==> src/rtl/param_fifo.sv <==
// Single-clock parameterised FIFO with registered read data,
// almost-full/almost-empty thresholds and sticky overflow/underflow.
module param_fifo #(
  parameter int WIDTH    = 8,
  parameter int DEPTH    = 16,
  parameter int AF_LEVEL = DEPTH - 2,
  parameter int AE_LEVEL = 2
) (
  input  logic                     clk,
  input  logic                     rstn,
  input  logic                     clr,
  input  logic                     wr_en,
  input  logic [WIDTH-1:0]         data_in,
  input  logic                     rd_en,
  output logic [WIDTH-1:0]         data_out,
  output logic                     full,
  output logic                     empty,
  output logic                     almost_full,
  output logic                     almost_empty,
  output logic [$clog2(DEPTH):0]   count,
  output logic                     overflow,
  output logic                     underflow
);

  localparam int AW = $clog2(DEPTH);
  localparam int PW = AW + 1;
  localparam logic [PW-1:0] ONE  = PW'(1);
  localparam logic [PW-1:0] AF_C = PW'(AF_LEVEL);
  localparam logic [PW-1:0] AE_C = PW'(AE_LEVEL);

  logic [WIDTH-1:0] mem_q [DEPTH];

  logic [PW-1:0]    wptr_q, wptr_d;
  logic [PW-1:0]    rptr_q, rptr_d;
  logic [PW-1:0]    count_q, count_d;
  logic [WIDTH-1:0] dout_q, dout_d;
  logic             ovf_q, ovf_d;
  logic             unf_q, unf_d;
  logic             wr_acc;
  logic             rd_acc;

  // Pointer MSBs differ only when the writer has lapped the reader.
  assign empty = (wptr_q == rptr_q);
  assign full  = (wptr_q[AW] != rptr_q[AW]) &&
                 (wptr_q[AW-1:0] == rptr_q[AW-1:0]);
  assign almost_full  = (count_q >= AF_C);
  assign almost_empty = (count_q <= AE_C);

  assign count     = count_q;
  assign data_out  = dout_q;
  assign overflow  = ovf_q;
  assign underflow = unf_q;

  assign wr_acc = wr_en && (!full || rd_en);
  assign rd_acc = rd_en && !empty;

  always_comb begin
    wptr_d  = wptr_q;
    rptr_d  = rptr_q;
    count_d = count_q;
    dout_d  = dout_q;
    ovf_d   = ovf_q;
    unf_d   = unf_q;
    if (clr) begin
      wptr_d  = '0;
      rptr_d  = '0;
      count_d = '0;
      dout_d  = '0;
      ovf_d   = 1'b0;
      unf_d   = 1'b0;
    end else begin
      if (wr_acc) wptr_d = wptr_q + ONE;
      if (rd_acc) begin
        rptr_d = rptr_q + ONE;
        dout_d = mem_q[rptr_q[AW-1:0]];
      end
      unique case ({wr_acc, rd_acc})
        2'b10:   count_d = count_q + ONE;
        2'b01:   count_d = count_q - ONE;
        default: count_d = count_q;
      endcase
      ovf_d = ovf_q | (wr_en && full && !rd_en);
      unf_d = unf_q | (rd_en && empty);
    end
  end

  always_ff @(posedge clk) begin
    if (!rstn) begin
      wptr_q  <= '0;
      rptr_q  <= '0;
      count_q <= '0;
      dout_q  <= '0;
      ovf_q   <= 1'b0;
      unf_q   <= 1'b0;
    end else begin
      wptr_q  <= wptr_d;
      rptr_q  <= rptr_d;
      count_q <= count_d;
      dout_q  <= dout_d;
      ovf_q   <= ovf_d;
      unf_q   <= unf_d;
    end
  end

  always_ff @(posedge clk) begin
    if (rstn && !clr && wr_acc)
      mem_q[wptr_q[AW-1:0]] <= data_in;
  end

endmodule

==> config.mk <==
export PLATFORM = asap7
export DESIGN_NAME = param_fifo
export DESIGN_NICKNAME = d
export VERILOG_FILES = /design/src/rtl/param_fifo.sv
export SDC_FILE = /design/constraint.sdc
export NUM_CORES = 1
export LEC_CHECK = 0
export ABC_CLOCK_PERIOD_IN_PS = 280
export CAP_MARGIN = 20
export CORE_MARGIN = 1
export CORE_UTILIZATION = 59
export CORNER = BC
export CTS_BUF_LIST = BUFx2_ASAP7_75t_R
export DETAILED_ROUTE_END_ITERATION = 8
export DONT_BUFFER_PORTS = 1
export PLACE_DENSITY = 0.8
export SLEW_MARGIN = 40
export SYNTH_ARGS = -nofsm -noshare
export SYNTH_HDL_FRONTEND = slang
export SYNTH_SLANG_ARGS = --single-unit
export TNS_END_PERCENT = 5
==> constraint.sdc <==
# times in ps, capacitances in fF
create_clock -name clk -period 280 [get_ports clk]
set_input_delay 14 -clock clk [delete_from_list [all_inputs] [get_ports clk]]
set_output_delay 14 -clock clk [all_outputs]
set_load 10 [all_outputs]
==> asap7_excerpts/config.mk <==
# Some lines of asap7/config.mk
# The design's config.mk overrides what is set with ?=.
export DONT_USE_CELLS          = *x1p*_ASAP7* *xp*_ASAP7*
export DONT_USE_CELLS          += SDF* ICG*
export PLACE_DENSITY ?= 0.60
export MIN_ROUTING_LAYER       ?= M2
export MIN_CLK_ROUTING_LAYER   ?= M4
export MAX_ROUTING_LAYER       ?= M7
==> asap7_excerpts/tech.lef <==
# Some lines of asap7/lef/asap7_tech_1x_201209.lef
LAYER M2
  TYPE ROUTING ;
  DIRECTION HORIZONTAL ;
  WIDTH 0.018 ;
  PITCH 0.045 0.036 ;
END M2
LAYER M3
  TYPE ROUTING ;
  DIRECTION VERTICAL ;
  PITCH 0.036 ;
  WIDTH 0.018 ;
END M3
LAYER M4
  TYPE ROUTING ;
  DIRECTION HORIZONTAL ;
  PITCH 0.048 ;
  WIDTH 0.024 ;
END M4
LAYER M5
  TYPE ROUTING ;
  DIRECTION VERTICAL ;
  PITCH 0.048 ;
  WIDTH 0.024 ;
END M5
LAYER M6
  TYPE ROUTING ;
  DIRECTION HORIZONTAL ;
  PITCH 0.064 ;
  WIDTH 0.032 ;
END M6
LAYER M7
  TYPE ROUTING ;
  DIRECTION VERTICAL ;
  PITCH 0.064 ;
  WIDTH 0.032 ;
  TYPE ROUTING ;
  DIRECTION VERTICAL ;
END M7
# Some lines of asap7/lef/asap7sc7p5t_28_R_1x_220121a.lef
SITE asap7sc7p5t
  CLASS CORE ;
  SIZE 0.054 BY 0.270 ;
END asap7sc7p5t
==> asap7_excerpts/setRC.tcl <==
# Some lines of asap7/setRC.tcl
# kohm/um and fF/um, for estimates until the routed wires are extracted.
set_layer_rc -layer M2 -resistance 4.62311E-02 -capacitance 1.84542E-01
set_layer_rc -layer M3 -resistance 3.63251E-02 -capacitance 1.53955E-01
set_layer_rc -layer M4 -resistance 2.03083E-02 -capacitance 1.89434E-01
set_layer_rc -layer M5 -resistance 1.93005E-02 -capacitance 1.71593E-01
set_layer_rc -layer M6 -resistance 1.18619E-02 -capacitance 1.76146E-01
set_layer_rc -layer M7 -resistance 1.25311E-02 -capacitance 1.47030E-01
set_wire_rc -signal -resistance 3.23151E-02 -capacitance 1.73323E-01
set_wire_rc -clock -resistance 5.13971E-02 -capacitance 1.44549E-01
==> asap7_excerpts/cells.lib <==
/* An excerpt, not the whole library; the values are those that the flow read. It holds, for a
   selection of cell families, the type with the most instances after synthesis of the first run. It
   also covers part of the worst setup path after layout of the first run. Some of that path's arcs
   have their delay table, with only the index points near the path's slews and loads. Where several
   tables fit an arc's edges, the slowest sets its delay; tables that set no delay on this path are
   left out. All files have the units and conditions of the first. Other cells, attributes and
   tables are omitted. */
/* asap7/lib/NLDM/asap7sc7p5t_AO_RVT_FF_nldm_211120.lib.gz */
library (asap7sc7p5t_AO_RVT_FF_nldm_211120) {
  delay_model : table_lookup;
  capacitive_load_unit (1,ff);
  leakage_power_unit : "1pW";
  time_unit : "1ps";
  voltage_unit : "1V";
  nom_temperature : 0;
  nom_voltage : 0.77;
  operating_conditions (PVT_0P77V_0C) {
    process : 1;
    temperature : 0;
    voltage : 0.77;
  }
  lu_table_template (delay_template_7x7_x1) {
    variable_1 : input_net_transition;
    variable_2 : total_output_net_capacitance;
  }
  cell (AO21x1_ASAP7_75t_R) {
    area : 0.08748;
    leakage_power () {
      value : 82.0151;
    }
    pin (Y) {
      direction : output;
      function : "(A1 * A2) + (B)";
    }
    pin (A1) {
      direction : input;
      capacitance : 0.620008;
      rise_capacitance : 0.620008;
      fall_capacitance : 0.611597;
    }
    pin (A2) {
      direction : input;
      capacitance : 0.634173;
      rise_capacitance : 0.634173;
      fall_capacitance : 0.634001;
    }
    pin (B) {
      direction : input;
      capacitance : 0.634463;
      rise_capacitance : 0.626818;
      fall_capacitance : 0.634463;
    }
  }
  cell (AO32x1_ASAP7_75t_R) {
    area : 0.11664;
    pin (Y) {
      direction : output;
      function : "(A1 * A2 * A3) + (B1 * B2)";
      timing () {
        related_pin : "B2";
        timing_sense : positive_unate;
        timing_type : combinational;
        when : "(A1 * A2 * !A3 * B1)";
        cell_rise (delay_template_7x7_x1) {
          index_1 ("20, 40, 80");
          index_2 ("0.72, 1.44, 2.88");
          values ( \
            "19.3495, 22.13, 26.7757", \
            "22.0247, 24.8697, 29.5806", \
            "26.0084, 28.9293, 33.7776" \
          );
        }
      }
    }
    pin (A1) {
      direction : input;
      capacitance : 0.555933;
      rise_capacitance : 0.551033;
      fall_capacitance : 0.555933;
    }
    pin (A2) {
      direction : input;
      capacitance : 0.469737;
      rise_capacitance : 0.469737;
      fall_capacitance : 0.466388;
    }
    pin (A3) {
      direction : input;
      capacitance : 0.517448;
      rise_capacitance : 0.517448;
      fall_capacitance : 0.513832;
    }
    pin (B1) {
      direction : input;
      capacitance : 0.485909;
      rise_capacitance : 0.485159;
      fall_capacitance : 0.485909;
    }
    pin (B2) {
      direction : input;
      capacitance : 0.443089;
      rise_capacitance : 0.443089;
      fall_capacitance : 0.437955;
    }
  }
  cell (AOI221x1_ASAP7_75t_R) {
    area : 0.20412;
    pin (Y) {
      direction : output;
      function : "(!A1 * !B1 * !C) + (!A1 * !B2 * !C) + (!A2 * !B1 * !C) + (!A2 * !B2 * !C)";
      timing () {
        related_pin : "B2";
        timing_sense : negative_unate;
        timing_type : combinational;
        when : "(A1 * !A2 * B1 * !C)";
        cell_rise (delay_template_7x7_x1) {
          index_1 ("20, 40");
          index_2 ("0.72, 1.44");
          values ( \
            "13.1934, 16.2399", \
            "16.0672, 19.7238" \
          );
        }
      }
    }
    pin (A1) {
      direction : input;
      capacitance : 0.975663;
      rise_capacitance : 0.958602;
      fall_capacitance : 0.975663;
    }
    pin (A2) {
      direction : input;
      capacitance : 0.929709;
      rise_capacitance : 0.919729;
      fall_capacitance : 0.929709;
    }
    pin (B1) {
      direction : input;
      capacitance : 0.978058;
      rise_capacitance : 0.962469;
      fall_capacitance : 0.978058;
    }
    pin (B2) {
      direction : input;
      capacitance : 0.937198;
      rise_capacitance : 0.927948;
      fall_capacitance : 0.937198;
    }
    pin (C) {
      direction : input;
      capacitance : 0.953341;
      rise_capacitance : 0.953341;
      fall_capacitance : 0.952166;
    }
  }
}
/* asap7/lib/NLDM/asap7sc7p5t_INVBUF_RVT_FF_nldm_220122.lib.gz */
library (asap7sc7p5t_INVBUF_RVT_FF_nldm_211120) {
  lu_table_template (delay_template_7x7_x1) {
    variable_1 : input_net_transition;
    variable_2 : total_output_net_capacitance;
  }
  cell (BUFx3_ASAP7_75t_R) {
    area : 0.08748;
    pin (Y) {
      direction : output;
      function : "A";
      timing () {
        related_pin : "A";
        timing_sense : positive_unate;
        timing_type : combinational;
        cell_fall (delay_template_7x7_x1) {
          index_1 ("20, 40");
          index_2 ("46.08, 92.16");
          values ( \
            "52.977, 88.6855", \
            "57.9568, 93.6266" \
          );
        }
      }
    }
    pin (A) {
      direction : input;
      capacitance : 0.693513;
      rise_capacitance : 0.693366;
      fall_capacitance : 0.693513;
    }
  }
  cell (INVx1_ASAP7_75t_R) {
    area : 0.04374;
    leakage_power () {
      value : 32.6162;
    }
    pin (Y) {
      direction : output;
      function : "!A";
    }
    pin (A) {
      direction : input;
      capacitance : 0.683716;
      rise_capacitance : 0.683678;
      fall_capacitance : 0.683716;
    }
  }
}
/* asap7/lib/NLDM/asap7sc7p5t_OA_RVT_FF_nldm_211120.lib.gz */
library (asap7sc7p5t_OA_RVT_FF_nldm_211120) {
  lu_table_template (delay_template_7x7_x1) {
    variable_1 : input_net_transition;
    variable_2 : total_output_net_capacitance;
  }
  cell (OA211x2_ASAP7_75t_R) {
    area : 0.11664;
    pin (Y) {
      direction : output;
      function : "(A1 * B * C) + (A2 * B * C)";
      timing () {
        related_pin : "A2";
        timing_sense : positive_unate;
        timing_type : combinational;
        cell_rise (delay_template_7x7_x1) {
          index_1 ("10, 20");
          index_2 ("1.44, 2.88");
          values ( \
            "20.1129, 22.9737", \
            "22.9453, 25.7867" \
          );
        }
      }
    }
    pin (A1) {
      direction : input;
      capacitance : 0.541166;
      rise_capacitance : 0.536639;
      fall_capacitance : 0.541166;
    }
    pin (A2) {
      direction : input;
      capacitance : 0.570419;
      rise_capacitance : 0.570067;
      fall_capacitance : 0.570419;
    }
    pin (B) {
      direction : input;
      capacitance : 0.437017;
      rise_capacitance : 0.437017;
      fall_capacitance : 0.430291;
    }
    pin (C) {
      direction : input;
      capacitance : 0.447261;
      rise_capacitance : 0.447261;
      fall_capacitance : 0.439142;
    }
  }
  cell (OA21x2_ASAP7_75t_R) {
    area : 0.10206;
    leakage_power () {
      value : 118.393;
    }
    pin (Y) {
      direction : output;
      function : "(A1 * B) + (A2 * B)";
    }
    pin (A1) {
      direction : input;
      capacitance : 0.618357;
      rise_capacitance : 0.61012;
      fall_capacitance : 0.618357;
    }
    pin (A2) {
      direction : input;
      capacitance : 0.64849;
      rise_capacitance : 0.64849;
      fall_capacitance : 0.648421;
    }
    pin (B) {
      direction : input;
      capacitance : 0.636321;
      rise_capacitance : 0.636321;
      fall_capacitance : 0.629252;
    }
  }
}
/* asap7/lib/NLDM/asap7sc7p5t_SIMPLE_RVT_FF_nldm_211120.lib.gz */
library (asap7sc7p5t_SIMPLE_RVT_FF_nldm_250407) {
  lu_table_template (delay_template_7x7) {
    variable_1 : input_net_transition;
    variable_2 : total_output_net_capacitance;
  }
  cell (AND2x2_ASAP7_75t_R) {
    area : 0.08748;
    pin (Y) {
      direction : output;
      function : "(A * B)";
      timing () {
        related_pin : "A";
        timing_sense : positive_unate;
        timing_type : combinational;
        cell_fall (delay_template_7x7) {
          index_1 ("80, 160, 320");
          index_2 ("2.88, 5.76, 11.52, 23.04");
          values ( \
            "35.0937, 39.1746, 46.3279, 59.9448", \
            "46.1448, 50.5439, 57.8752, 71.442", \
            "62.6412, 67.507, 75.2738, 89.032" \
          );
        }
      }
    }
    pin (A) {
      direction : input;
      capacitance : 0.565527;
      rise_capacitance : 0.565527;
      fall_capacitance : 0.554236;
    }
    pin (B) {
      direction : input;
      capacitance : 0.577011;
      rise_capacitance : 0.576139;
      fall_capacitance : 0.577011;
    }
  }
  cell (NAND2x1_ASAP7_75t_R) {
    area : 0.08748;
    cell_leakage_power : 73.0228;
    leakage_power () {
      value : 73.0228;
    }
    pin (Y) {
      direction : output;
      function : "(!A) + (!B)";
    }
    pin (A) {
      direction : input;
      capacitance : 1.07898;
      rise_capacitance : 1.07898;
      fall_capacitance : 1.04531;
    }
    pin (B) {
      direction : input;
      capacitance : 1.08055;
      rise_capacitance : 1.07894;
      fall_capacitance : 1.08055;
    }
  }
}
/* asap7/lib/NLDM/asap7sc7p5t_SEQ_RVT_FF_nldm_220123.lib */
library (asap7sc7p5t_SEQ_RVT_FF_nldm_220123) {
  lu_table_template (delay_template_7x7) {
    variable_1 : input_net_transition;
    variable_2 : total_output_net_capacitance;
  }
  cell (DFFHQNx1_ASAP7_75t_R) {
    area : 0.2916;
    leakage_power () {
      value : 150.698;
    }
    pin (QN) {
      direction : output;
      function : "IQN";
    }
    pin (CLK) {
      direction : input;
      capacitance : 0.52201;
      rise_capacitance : 0.517449;
      fall_capacitance : 0.52201;
    }
    pin (D) {
      direction : input;
      capacitance : 0.62135;
      rise_capacitance : 0.62135;
      fall_capacitance : 0.619256;
    }
    ff (IQN,IQNN) {
      clocked_on : "CLK";
      next_state : "!D";
    }
  }
  cell (DFFHQNx2_ASAP7_75t_R) {
    area : 0.30618;
    pin (QN) {
      direction : output;
      function : "IQN";
      timing () {
        related_pin : "CLK";
        timing_sense : non_unate;
        timing_type : rising_edge;
        cell_fall (delay_template_7x7) {
          index_1 ("20, 40, 80");
          index_2 ("1.44, 2.88, 5.76");
          values ( \
            "44.188, 48.2708, 54.794", \
            "48.1432, 52.2227, 58.7419", \
            "53.3144, 57.3981, 63.9267" \
          );
        }
      }
    }
    pin (CLK) {
      direction : input;
      capacitance : 0.521959;
      rise_capacitance : 0.517415;
      fall_capacitance : 0.521959;
    }
    pin (D) {
      direction : input;
      capacitance : 0.621553;
      rise_capacitance : 0.621553;
      fall_capacitance : 0.619432;
    }
    ff (IQN,IQNN) {
      clocked_on : "CLK";
      next_state : "!D";
    }
  }
}
Cells and area after synthesis of the first run, for the excerpt's cell types
{"lib_cell": "DFFHQNx1", "count": 153, "total_area_um2": 44.615}
{"lib_cell": "NAND2x1", "count": 146, "total_area_um2": 12.772}
{"lib_cell": "OA21x2", "count": 97, "total_area_um2": 9.900}
{"lib_cell": "AO21x1", "count": 89, "total_area_um2": 7.786}
{"lib_cell": "INVx1", "count": 87, "total_area_um2": 3.805}
{"lib_cell": "OA211x2", "count": 49, "total_area_um2": 5.715}
{"lib_cell": "AND2x2", "count": 41, "total_area_um2": 3.587}
{"lib_cell": "BUFx3", "count": 11, "total_area_um2": 0.962}
{"lib_cell": "AOI221x1", "count": 8, "total_area_um2": 1.633}
{"lib_cell": "AO32x1", "count": 6, "total_area_um2": 0.700}
{"lib_cell": "types not in the excerpt (26)", "count": 197, "total_area_um2": 20.718}
{"lib_cell": "all cells", "count": 884, "total_area_um2": 112.193}

Worst setup path after layout of the first run, arc by arc
With extracted wires. A load is pins plus wire; the timer also models wire resistance, so a delay can differ from the table's value at that load.
{"block": "layout_path_start", "kind": "register to register", "launch_clock_arrival_ps": 62.7}
{"lib_cell": "DFFHQNx2", "pins": "CLK->QN", "edges": "rise->fall", "wire_delay_in_ps": 0.0, "input_transition_ps": 33.2, "fanout": 3, "output_load_fF": 3.05, "arc_delay_ps": 51.2, "out_arrival_ps": 113.9}
{"lib_cell": "BUFx3", "pins": "A->Y", "edges": "fall->fall", "wire_delay_in_ps": 0.2, "input_transition_ps": 21.5, "fanout": 69, "output_load_fF": 64.53, "arc_delay_ps": 39.9, "out_arrival_ps": 154.0}
{"lib_cell": "AND2x2", "pins": "A->Y", "edges": "fall->fall", "wire_delay_in_ps": 53.8, "input_transition_ps": 198.5, "fanout": 8, "output_load_fF": 9.42, "arc_delay_ps": 58.8, "out_arrival_ps": 266.6}
{"lib_cell": "AOI221x1", "pins": "B2->Y", "edges": "fall->rise", "wire_delay_in_ps": 1.3, "input_transition_ps": 32.0, "fanout": 1, "output_load_fF": 1.07, "arc_delay_ps": 16.5, "out_arrival_ps": 284.5}
{"lib_cell": "AO32x1", "pins": "B2->Y", "edges": "rise->rise", "wire_delay_in_ps": 0.1, "input_transition_ps": 28.6, "fanout": 1, "output_load_fF": 1.43, "arc_delay_ps": 23.2, "out_arrival_ps": 307.8}
{"lib_cell": "OA211x2", "pins": "A2->Y", "edges": "rise->rise", "wire_delay_in_ps": 0.3, "input_transition_ps": 14.6, "fanout": 1, "output_load_fF": 0.66, "arc_delay_ps": 19.9, "out_arrival_ps": 327.9}
{"block": "layout_path_end", "arrival_time_ps": 328.0, "t_required_ps": 331.5, "slack_ps": 3.5}

==> impl_summary.md, run 1 <==
Status
The run finished with clean final reports.

Drt
The post-route antenna net violation count is 0. The detailed router finished its first iteration with 191 violations. The first-pass iteration count of the detailed router is 4.

The number of vias per cell is 7.739. The routed design has around 2.4 mm of wire. The post-detailed-route wirelength per cell is 2.281 µm. The overall via count from detail_route is 7994. For this run, design rule violations remaining after detail routing come to 0.

Synth
The number of different library cells used by synthesis comes to 36. By area the synthesized netlist is led by DFFHQNx1_ASAP7_75t_R 40%, NAND2x1_ASAP7_75t_R 11%, OA21x2_ASAP7_75t_R 8.8%. The yosys synthesis warning count is 1. The biggest area contributor in the post-synthesis netlist is DFFHQNx1_ASAP7_75t_R.

After synthesis the cells add up to 112.2 µm². A synthesized cell averages 0.1269 µm². The async set-or-reset flop fraction in the synthesized netlist is 0. Synthesis handed over a netlist of 884 instances. The portion of the post-synthesis area used by sequential elements is 0.3977. The number of nets in the synthesized netlist is 899. In the synthesized netlist the dominant register cell turns out to be DFFHQNx1_ASAP7_75t_R. After synthesis the netlist holds a flip-flop and latch count of 153. The portion of synthesized cell area occupied by the leading cell type is 0.3977.

STA
For the final database, setup skew stands at 6.266 ps. Dividing the final minimum period by the clock period gives 0.9873. The final max-slew violation count is 0. The achievable clock frequency is 3617 MHz. The minimum setup slack in the final design is 3.545 ps.

The post-route worst hold slack is 3.362 ps. The number of setup violations in the final report is 0. Setup repair after global routing left no endpoint under its margin. The final critical-path required period is 276.5 ps.

Measured against its own limit, the worst slew margin works out to 0.3204. The final-report hold violation count is 0. The actual slew at the worst max-slew pin is between 200 and 250 ps.

Setup path
STA puts the critical path data required time at 332 ps. The arrival time at the worst endpoint is 328 ps. The maximum fanout along the worst path is 69. The endpoint identified for the worst register-to-register timing path is data_out[5]. On the critical path, the stage with the largest delay is an instance of AND2x2_ASAP7_75t_R.

STA classifies the critical path startpoint as a flip-flop. The worst setup path is of the reg -> reg kind. The sort of element at the end of the critical path is a flip-flop. The origin of the critical flop-to-flop path is rptr_q[1]. On the worst path, the slowest cell contributes a delay of 59 ps.

Grouping stages by cell kind, the critical path spends the most delay in compound AO/OA/AOI/OAI gates. Traced cell by cell, the critical path runs through BUFx3, AND2x2, AOI221x1, AO32x1, OA211x2. The worst-case reg-to-reg path depth is 5. Together, buffers and inverters on the worst path number 1. For flop-to-flop paths, the worst setup slack is 4 ps.

Cells and area
Once layout is complete, the cells apart from fillers number 1033. Relative to the synthesized area, the layout overhead comes to 5.926%. The number of nets in the final layout is between 900 and 1000. The share of the core filled with cells is 0.6418. The number of diodes is 0. Of the cells placed in the final design, the portion with a size suffix greater than 1 is 0.3569. Counting the fill cells in the layout gives 899. The finished layout cell area is 118.8 µm².

Power and ir drop
In this run the power density over the cells is roughly 13000 nW/µm². The maximum VDD drop is 5514 µV. For this design the static power due to leakage is 82.59 nW.

Placed design
The post-placement setup slack is 11.57 ps. Once detailed placement completed, the half-perimeter wirelength came to 1.547 mm. The placed standard-cell area is 111.9 µm².

The number of port buffers is 0. The number of placed instances, taps included is 944. Routability-driven placement finished with a final weighted congestion of 0.5850.

CTS
The number of H-tree levels is 4. The tree is rooted in a BUFx2_ASAP7_75t_R. Clock latency on the worst-skew pair, taken at its later pin, is 63 ps.

Clock tree synthesis inserted a total of 17 buffers. TritonCTS built the clock tree. The clock sink total is 153. Counting along the longest clock path gives a buffer depth of 2. The clock-pin slew on the worst setup and hold paths is roughly 33 ps. Post-CTS timing repair inserted 0 buffers for setup.

Global route
The via count of the first global-routing pass is 7188. The pin count of the biggest net entering global routing is 70. The first global-routing pass estimated 3.674 mm of wire. For this run the aggregate overflow at the end of global routing stands at 0. The overall routing resource usage is 0.1158.

Die
The count of standard-cell rows is 50. From bottom edge to top edge, the die measures 15.79 µm. The region available for standard cell placement spans 185.2 µm². The die covers between 200 and 250 µm².

The starting density of the core is 0.6059. During I/O placement, the number of pins put on the boundary was 32. The die width is 15.79 µm.

Worst hold path
The beginning of the worst hold path is data_in[6]. The path type of the worst min-delay path is in -> reg. Along the worst hold path, the cell count comes to 5.

The worst-case hold path end point is mem_q[10][6].

Run
The max-cap check violation count is 0.
==> synth_stat cells (2+ instances only) <==
cell	count
AO211x2_ASAP7_75t_R	5
AOI211x1_ASAP7_75t_R	4
AO21x1_ASAP7_75t_R	89
OAI22x1_ASAP7_75t_R	4
AND3x1_ASAP7_75t_R	41
NOR2x1_ASAP7_75t_R	6
OR3x1_ASAP7_75t_R	27
AND5x1_ASAP7_75t_R	2
OR2x2_ASAP7_75t_R	5
AND4x1_ASAP7_75t_R	5
BUFx6f_ASAP7_75t_R	5
AO32x1_ASAP7_75t_R	6
OR4x1_ASAP7_75t_R	6
DFFHQNx1_ASAP7_75t_R	153
OA211x2_ASAP7_75t_R	49
BUFx4f_ASAP7_75t_R	4
NAND2x1_ASAP7_75t_R	146
XOR2x2_ASAP7_75t_R	5
BUFx3_ASAP7_75t_R	11
INVx1_ASAP7_75t_R	87
OA21x2_ASAP7_75t_R	97
XNOR2x2_ASAP7_75t_R	8
OR5x1_ASAP7_75t_R	9
NAND3x1_ASAP7_75t_R	2
FAx1_ASAP7_75t_R	2
OAI21x1_ASAP7_75t_R	2
AOI221x1_ASAP7_75t_R	8
AND2x2_ASAP7_75t_R	41
BUFx2_ASAP7_75t_R	48
==> worst register-to-register path, stage by stage (launching register included) <==
cell	delay, ps
DFFHQNx2_ASAP7_75t_R	51
BUFx3_ASAP7_75t_R	40
AND2x2_ASAP7_75t_R	113
AOI221x1_ASAP7_75t_R	18
AO32x1_ASAP7_75t_R	23
OA211x2_ASAP7_75t_R	20
==> registers in the layout (all words and copies together) (netlist names) <==
| register | count |
|---|---|
| mem_q | 128 |
| data_out | 8 |
| count | 5 |
| rptr_q | 5 |
| wptr_q | 5 |
| overflow | 1 |
| underflow | 1 |
==> where the power goes <==
| group | switching [W] | internal [W] | total, W | leakage [nW] |
|---|---|---|---|---|
| clock | 0.000332 | 0.000122 | 0.000454 | 1.71 |
| sequential | 0.0000232 | 0.000866 | 0.000889 | 22.0 |
| combinational | 0.000104 | 0.000110 | 0.000214 | 58.9 |
| total | 0.000459 | 0.00110 | 0.00156 | 82.6 |
==> cell usage in the layout, fill, tap and decap left out, drive strengths merged, types with 4 or more instances in the layout <==
cell type / instances
OR4: 6
AND4: 5
OA211: 49
AND3: 41
DFFHQN: 153
INV: 101
OR5: 9
OR3: 27
AO211: 5
AO21: 89
AOI221: 8
BUF: 104
AO32: 6
OAI22: 4
AOI211: 4
OA21: 97
AND2: 41
OR2: 5
XNOR2: 9
NAND2: 147
NOR2: 6
XOR2: 5
==> stage by stage <==
step,total power [W],TNS [ps]
2_1_floorplan,0.001095,-4.513
3_3_place_gp,0.001098,0
3_5_place_dp,0.001100,0
4_1_cts,0.001551,0
5_1_grt,0.001589,0
6_report,0.001557,0
==> what timing repair did <==
action,CTS,global route
hold buffers,52,5
resized for setup,0,1
hold endpoints to repair,153,4
setup endpoints to repair,0,2
==> worst max-delay path by stage <==
stage	depth (start not counted)	endpoint	slack, ps	from
detailed placement	11	count[4]	12	rptr_q[4]
global route	11	count[4]	4	rptr_q[4]
CTS	7	mem_q[7][3]	12	rptr_q[0]
finish	5	data_out[5]	4	rptr_q[1]
global placement	11	count[4]	15	rptr_q[4]
floorplan	12	count[3]	-5	wptr_q[0]
==> layer usage <==
layer	share of wire	GRT usage	up-vias	routed length (µm)
M3	0.49	0.2319	526	1163
M5	0.018	0.02049	0	42
M4	0.12	0.02926	42	289
M1	-	-	3056	-
M6	0	0	0	0
M2	0.37	0.2819	4370	861
M7	0	0	-	0
==> final cells by class <==
class	instances	area, µm²	area share
repair buffers	86	6.867	0.05778
flip-flops and latches	153	44.63	0.3755
multi-input cells	574	57.80	0.4863
well taps	100	2.916	0.02454
clock inverters	14	1.443	0.01215
clock buffers	18	1.312	0.01104
inverters	88	3.878	0.03263
==> kinds of logic after synthesis <==
logic type | synth area share
xor gates and xnor gates | 0.02014
DFF | 0.3977
buffers and inverters | 0.08720
and+or+nand+nor | 0.2370
adders and majority gates | 0.003639
AOI/OAI and AO/OA | 0.2543
Note: power is estimated with default switching activity, not from simulation.
==> run 2, diff against run 1 <==
Settings changed: BUFFER_PORTS_ARGS from default to -buffer_cell BUFx2_ASAP7_75t_R, CORE_UTILIZATION 59 to 57, CTS_CLUSTER_SIZE from default to 20, DONT_BUFFER_PORTS 1 to default, PLACE_DENSITY 0.8 to 0.79.
==> run 2 against run 1 <==
  * Final cell count increased by 1.1%
  * Sequential cell count unchanged
  * Largest cell class unchanged
  * First-iteration DRC count unchanged
  * Hold slack got worse by 0.37 ps
  * Highest routed layer unchanged
  * Fmax increased by 2.9%
  * Critical path type unchanged
  * Total power decreased by 1.7%
  * Sequential power about the same
  * Count of clock-buffer cells in the layout increased by 1
  * Combinational power about the same
  * Sequential share of layout area about the same
  * Setup slack improved by 7.7 ps
==> impl_summary.md, run 2 (synthesis gave the netlist of run 1 again) <==
Status
The flow ran to the end, and the final reports show no timing, DRC or antenna violations.

STA
The relative slew slack is 0.4318. At the pin with the least slew margin, the transition time is 181.8 ps. On the final layout, the worst hold slack is 2.991 ps.

The achievable clock frequency is 3721 MHz. The final max-slew violation count is 0. Setup repair after global routing left no endpoint under its margin. For the final database, setup skew stands at about 5.2 ps. The number of setup violations in the final report is 0. Counting I/O delays and the setup requirement, the final critical path takes around 270 ps. The final-report hold violation count is 0. Of the available clock period, the critical path in the final layout requires 0.9597.

Die
The count of standard-cell rows is 51. Pin placement for this block handled 32 I/O pins. For this configuration, the core starts out at a cell density of 0.5826. The die covers 256.9 µm².

The die height is around 16 µm. The die width is 16.03 µm. The core area is around 190 µm².

Drt
Detailed routing inserted a total of 7675 vias. Dividing the detail-routed via count by the number of cells gives between 7 and 8. The count of nets left with antenna violations once routing finished came out at 0. The final wirelength is 2.132 mm. The post-detailed-route wirelength per cell is 2.042 µm.

The post-route DRC violation count is 0. The DRC violation total after the first TritonRoute iteration is 191. The pre-antenna-repair detailed-routing pass consisted of 4 iterations.

Placed design
The placed standard-cell area is around 110 µm². Including well taps, the total number of placed cells is 972. The count of buffers added on input and output ports is 31. Routability-driven placement finished with a final weighted congestion of between 0.5 and 0.6. The post-DP HPWL is about 1.4 mm.

Cells and area
Once layout is complete, the utilization of the core stands at 0.6176. In the layout the commonest cells are 152 x DFFHQNx1_ASAP7_75t_R, 146 x NAND2x1_ASAP7_75t_R, 97 x OA21x2_ASAP7_75t_R, 89 x AO21x1_ASAP7_75t_R, 89 x BUFx2_ASAP7_75t_R. The flip-flop count of the largest register after layout is 128.

The number of standard cells in the layout, taps in and fillers out is 1044. The commonest non-fill, non-tap cell in the layout is DFFHQNx1_ASAP7_75t_R. Summing all non-filler instances in the final layout gives an area of 118.9 µm². The number of nets in the final layout is between 900 and 1000. The fraction of layout cells with a size suffix above 1 is 0.3620. Relative to the synthesized area, the layout overhead comes to 6.017%.

The number of diodes is 0.

Global route
The overflow left after global routing is 0. The via count of the first global-routing pass is 7018. The overall routing resource usage is 0.1013. The first-pass GRT wire length is approximately 3.4 mm. The pin count of the biggest net entering global routing is 70.

Setup path
The cell occurring most often along the worst timing path is AO21x1_ASAP7_75t_R. The type of element launching the critical path is a flip-flop. The worst path required time is 332 ps. The critical path goes through XOR2x2, OR5x1, NAND2x2, INVx2, FAx1, BUFx3, NAND3x1, OR4x1, AO21x1, NAND2x1, AO21x1. STA classifies the critical path endpoint as a flip-flop.

Across all register-to-register paths, the minimum setup slack is 11 ps. The cell with the biggest individual delay on the critical path is DFFHQNx1_ASAP7_75t_R. Data arrives at the worst endpoint at 321 ps.

The delay of the slowest cell on the worst path is just over 50 ps. The critical path is of the reg -> reg type. Of all nets on the critical path, the largest fanout is 4.

CTS
CTS built an H-tree with a depth of 4. TritonCTS built the clock tree. The clock-pin slew on the worst setup and hold paths is 30 ps. The post-cts gate resize count is 0.

The clock sink total is 153. The longest clock path from root to sink contains 2 buffers. The number of buffers created by CTS is 17.

The tree is rooted in a BUFx2_ASAP7_75t_R. The clock insertion delay at the later pin of the skew report is 61 ps.

Worst hold path
The min-delay analysis places its worst path in the category in -> reg.

Run
Max-cap violations in this run came to 0.

Power and ir drop
The leakage power is 82.20 nW. For this design the ratio of total power to cell area is about 13000 nW/µm². The total power after layout is 0.001530 W.

The maximum VDD drop is 3382 µV.
run 2: cell types whose count changed in the layout (fill, tap and decap cells not counted), moves of 3 or more:
cell / previous run / this run
INVx3_ASAP7_75t_R: 1 / 4
INVx5_ASAP7_75t_R: 4 / 1
BUFx2_ASAP7_75t_R: 75 / 89
BUFx6f_ASAP7_75t_R: 3 / 0
run 2: critical path: cells and delay by family, from the launching register on:
kind / cells / cell delay (ps)
compound gates: 2 / 32
xor+xnor: 1 / 26
fa+ha+maj: 1 / 21
buf+inv: 2 / 31
flops: 1 / 51
simple gates: 5 / 96
run 2: cell type report:
cell class	instances	area [µm²]
Fill cell	1046	73.64
Multi-Input combinational cell	574	57.80
Sequential cell	153	44.63
Timing Repair Buffer	95	7.290
Inverter	88	3.864
Tap cell	102	2.974
Clock buffer	19	1.385
Clock inverter	13	1.006
run 2: final timing paths:
kind | cells past startpoint | end | startpoint
worst max-delay path | 11 | count[4] | rptr_q[0]
worst max register to register | 11 | count[4] | rptr_q[0]
worst min-delay path | 5 | count[3] | clr
worst min register to register | 2 | mem_q[12][0] | mem_q[12][0]
run 2: through the flow:
| stage | setup slack [ps] | setup TNS, ps |
|---|---|---|
| 4_1_cts | 8.111 | 0 |
| 2_1_floorplan | -4.513 | -4.513 |
| 3_3_place_gp | 9.756 | 0 |
| 6_report | 11.28 | 0 |
| 3_5_place_dp | 6.218 | 0 |
| 5_1_grt | 4.897 | 0 |
run 2: where the power goes:
group / switching (W) / internal, W
logic: 0.000103 / 0.000110
clock network: 0.000312 / 0.000117
registers: 0.0000226 / 0.000865
total: 0.000437 / 0.00109
run 2: timing repair:
action / 4_1_cts / 5_1_grt
hold buffers: 39 / 0
setup buffers: 0 / 1
hold endpoints to repair: 140 / 0
setup endpoints to repair: 0 / 1
run 2: per-layer routing:
layer / wire length, µm / vias up / track usage
M3: 1036 / 389 / 0.2057
M7: 0 / - / 0
M5: 33 / 0 / 0.02229
M1: - / 3075 / -
M2: 852 / 4174 / 0.2418
M4: 210 / 37 / 0.02117
M6: 0 / 0 / 0
==> run 3, diff against run 2 <==
Settings changed: ABC_CLOCK_PERIOD_IN_PS 280 to 295, CORE_UTILIZATION 57 to 64, PLACE_DENSITY 0.79 to 0.84.
Clock period 280 ps to 295 ps, I/O delays scaled along.
==> run 3 against run 2 <==
  * Via count up 4.6%
  * Count of clock-buffer cells in the layout unchanged
  * Register-to-register slack better by 4 ps
  * Total power down 5.4%
  * Global-route usage up 1.7 points
  * Wire length up 3.9%
  * Sequential share of layout area unchanged
  * Non-clock buffer count down 5
  * Hold slack better by 2.5 ps
  * Sequential power down 5.1%
  * Clock power down 6.3%
  * Combinational power down 5%
  * Critical endpoint is now count[3]
  * Largest cell class unchanged
  * Highest routed layer unchanged
==> impl_summary.md, run 3 (synthesis gave the netlist of run 1 again) <==
Die
The floorplan die area is 232.3 µm². The total I/O pin count is 32. Row generation in the floorplan step produced 48 rows. The die width is 15.24 µm. After floorplanning, the core was sized to cover 170.8 µm². The initial utilization of the core area, before any placement, comes to 0.6570. Measured along the y axis, the die boundary spans 15.24 µm.

STA
The final max-slew violation count was 0. Across all hold checks on the routed design, the worst slack comes to 5.529 ps. Setup repair after global routing left no endpoint under its margin.

The worst pin sits at a relative slew slack of 0.6663. The final critical-path required period is ~280 ps. The actual slew at the worst max-slew pin is 106.8 ps.

The final-report hold violation count is 0. The achievable clock frequency is approximately 3600 MHz. In the post-route analysis, the smallest setup slack over all paths is around 15 ps. Setup violations remaining at the end of the flow were counted as 0.

In the finished design, the share of the clock period the worst path needs comes to 0.9490. The total negative slack is 0 ps. The worst clock skew on the final layout is 6.614 ps.

Placed design
Port buffering added 31 buffers. Timing analysis after detailed placement gives a worst setup slack of 18.16 ps. Detailed placement ended at an HPWL of 1.469 mm. Routability-driven placement finished with a final weighted congestion of 0.5941.

Drt
After the first detailed-routing iteration, the DRC count stood at 199. For this block, the routed nets add up to 2.216 mm of wire. The post-route antenna net violation count is 0.

After detailed routing, the number of remaining DRC violations is 0. The first detailed-routing pass took 4 iterations. The overall via count from detail_route is 8031. Dividing the detail-routed wire length by the instance count gives between 2 and 2.5 µm. The number of vias per cell is 7.782.

Cells and area
The commonest non-fill, non-tap cell in the layout is DFFHQNx1_ASAP7_75t_R. In the layout the commonest cells are 152 x DFFHQNx1_ASAP7_75t_R, 146 x NAND2x1_ASAP7_75t_R, 97 x OA21x2_ASAP7_75t_R, 89 x AO21x1_ASAP7_75t_R, 87 x INVx1_ASAP7_75t_R. The number of diodes is 0.

The register with the most flip-flops in the layout has ~130 of them. The fraction of layout cells with a size suffix above 1 is 0.3579. The post-synthesis to final-layout area growth is 6.017%. The final layout contains about 940 nets.

Global route
The via count of the first global-routing pass came to about 7300. The first global-routing pass estimated 3.482 mm of wire. Summed over all layers, the global routing overflow is 0.

Entering global routing, the biggest net connects 70 pins. The overall routing resource usage is 0.1178.

CTS
The buffer levels on the longest clock path is 2. The clock-pin slew on the worst setup and hold paths is 29 ps. The clock tree root buffer cell is BUFx2_ASAP7_75t_R. The clock sink total is approximately 150. The number of buffers created by CTS is 17. The number of H-tree levels is 4.

TritonCTS built the clock tree. The post-cts gate resize count is 0. The clock reaches the later pin of the worst-skew pair after 63 ps.

Setup path
The type of element launching the critical path is a flip-flop. The kind of critical path is reg -> reg. Walking the worst path, the cells encountered are XOR2x2, OR5x1, NAND2x2, INVx2, FAx1, INVx1, FAx1, AND3x1, AO21x1, AO21x1. STA classifies the critical path endpoint as a flip-flop. For the worst setup path, the data required time is 348 ps. The arrival time at the worst endpoint is roughly 330 ps.

The delay of the slowest cell on the worst path is a little under 50 ps. In this run the worst path has a maximum fanout of 4. The cell with the biggest individual delay on the critical path is DFFHQNx1_ASAP7_75t_R.

Power and ir drop
The share of total power dissipated in combinational logic is 0.140. The proportion of total power due to net switching is 0.2852. The worst-case IR drop observed on VDD is between 3000 and 4000 µV. The sequential group share of total power is 0.582. The share of total power dissipated in the clock network is 0.278. The internal power is ~0.0010 W.

The leakage power is about 83 nW. Power spread over the standard cell area amounts to 12170 nW/µm². For this design the total switching power over the nets is 0.0004130 W.

Worst hold path
The tightest min-delay check is of the in -> reg type.

Run
The max-cap check violation count is 0.

Status
The flow ran to the end, and the final reports show no timing, DRC or antenna violations.
run 3: final timing paths:
| path | to | from | slack, ps | cells past startpoint |
|---|---|---|---|---|
| max | count[3] | rptr_q[4] | 15 | 10 |
| min | count[1] | wr_en | 6 | 4 |
| max reg2reg | count[3] | rptr_q[4] | 15 | 10 |
| min reg2reg | mem_q[12][0] | mem_q[12][0] | 45 | 2 |
run 3: area by class of cell:
cell class | count | area, µm²
multi-input combinational | 574 | 57.80
fill | 849 | 51.82
sequential | 153 | 44.63
timing repair buffer | 90 | 7.523
inverter | 88 | 3.864
tap | 96 | 2.799
clock buffer | 19 | 1.385
clock inverter | 12 | 0.9477
run 3: critical path, delay by kind of cell, from the launching register on:
family	cells	cell delay (ps)
adder cells (fa/ha/maj)	2	58
buffers and inverters	2	29
flip-flops	1	49
AO/OA/AOI/OAI	2	26
AND/OR/NAND/NOR	3	79
XOR/XNOR	1	29
run 3: power groups by stage:
stage	registers, W	clock network, W	logic, W
floorplan	0.000872	0	0.000167
global placement	0.000874	0	0.000188
detailed placement	0.000875	0	0.000190
CTS	0.000843	0.000399	0.000200
global route	0.000845	0.000424	0.000209
finish	0.000843	0.000402	0.000203
run 3: per-stage QoR:
step                cells  power [W]  utilization  cell area [µm²]
floorplan             884   0.001039            -            112.2
finish               1032   0.001448       0.6966            118.9
global route         1032   0.001479       0.6966            118.9
global placement      967   0.001062       0.6669            113.9
CTS                  1029   0.001442       0.6938            118.5
detailed placement    967   0.001065       0.6669            113.9
run 3: what timing repair did:
item / in CTS / in global routing
hold endpoints to repair: 139 / 5
setup buffers: 0 / 0
hold buffers: 31 / 2
run 3: per-layer routing:
layer  GRT usage  vias up  wire length, µm  share of wire
M1             -     3064                -              -
M2        0.2737     4323              800           0.36
M3        0.2449      598             1109           0.50
M4       0.02662       46              266           0.12
M5       0.02681        0               41          0.019
M6             0        0                0              0
M7             0        -                0              0
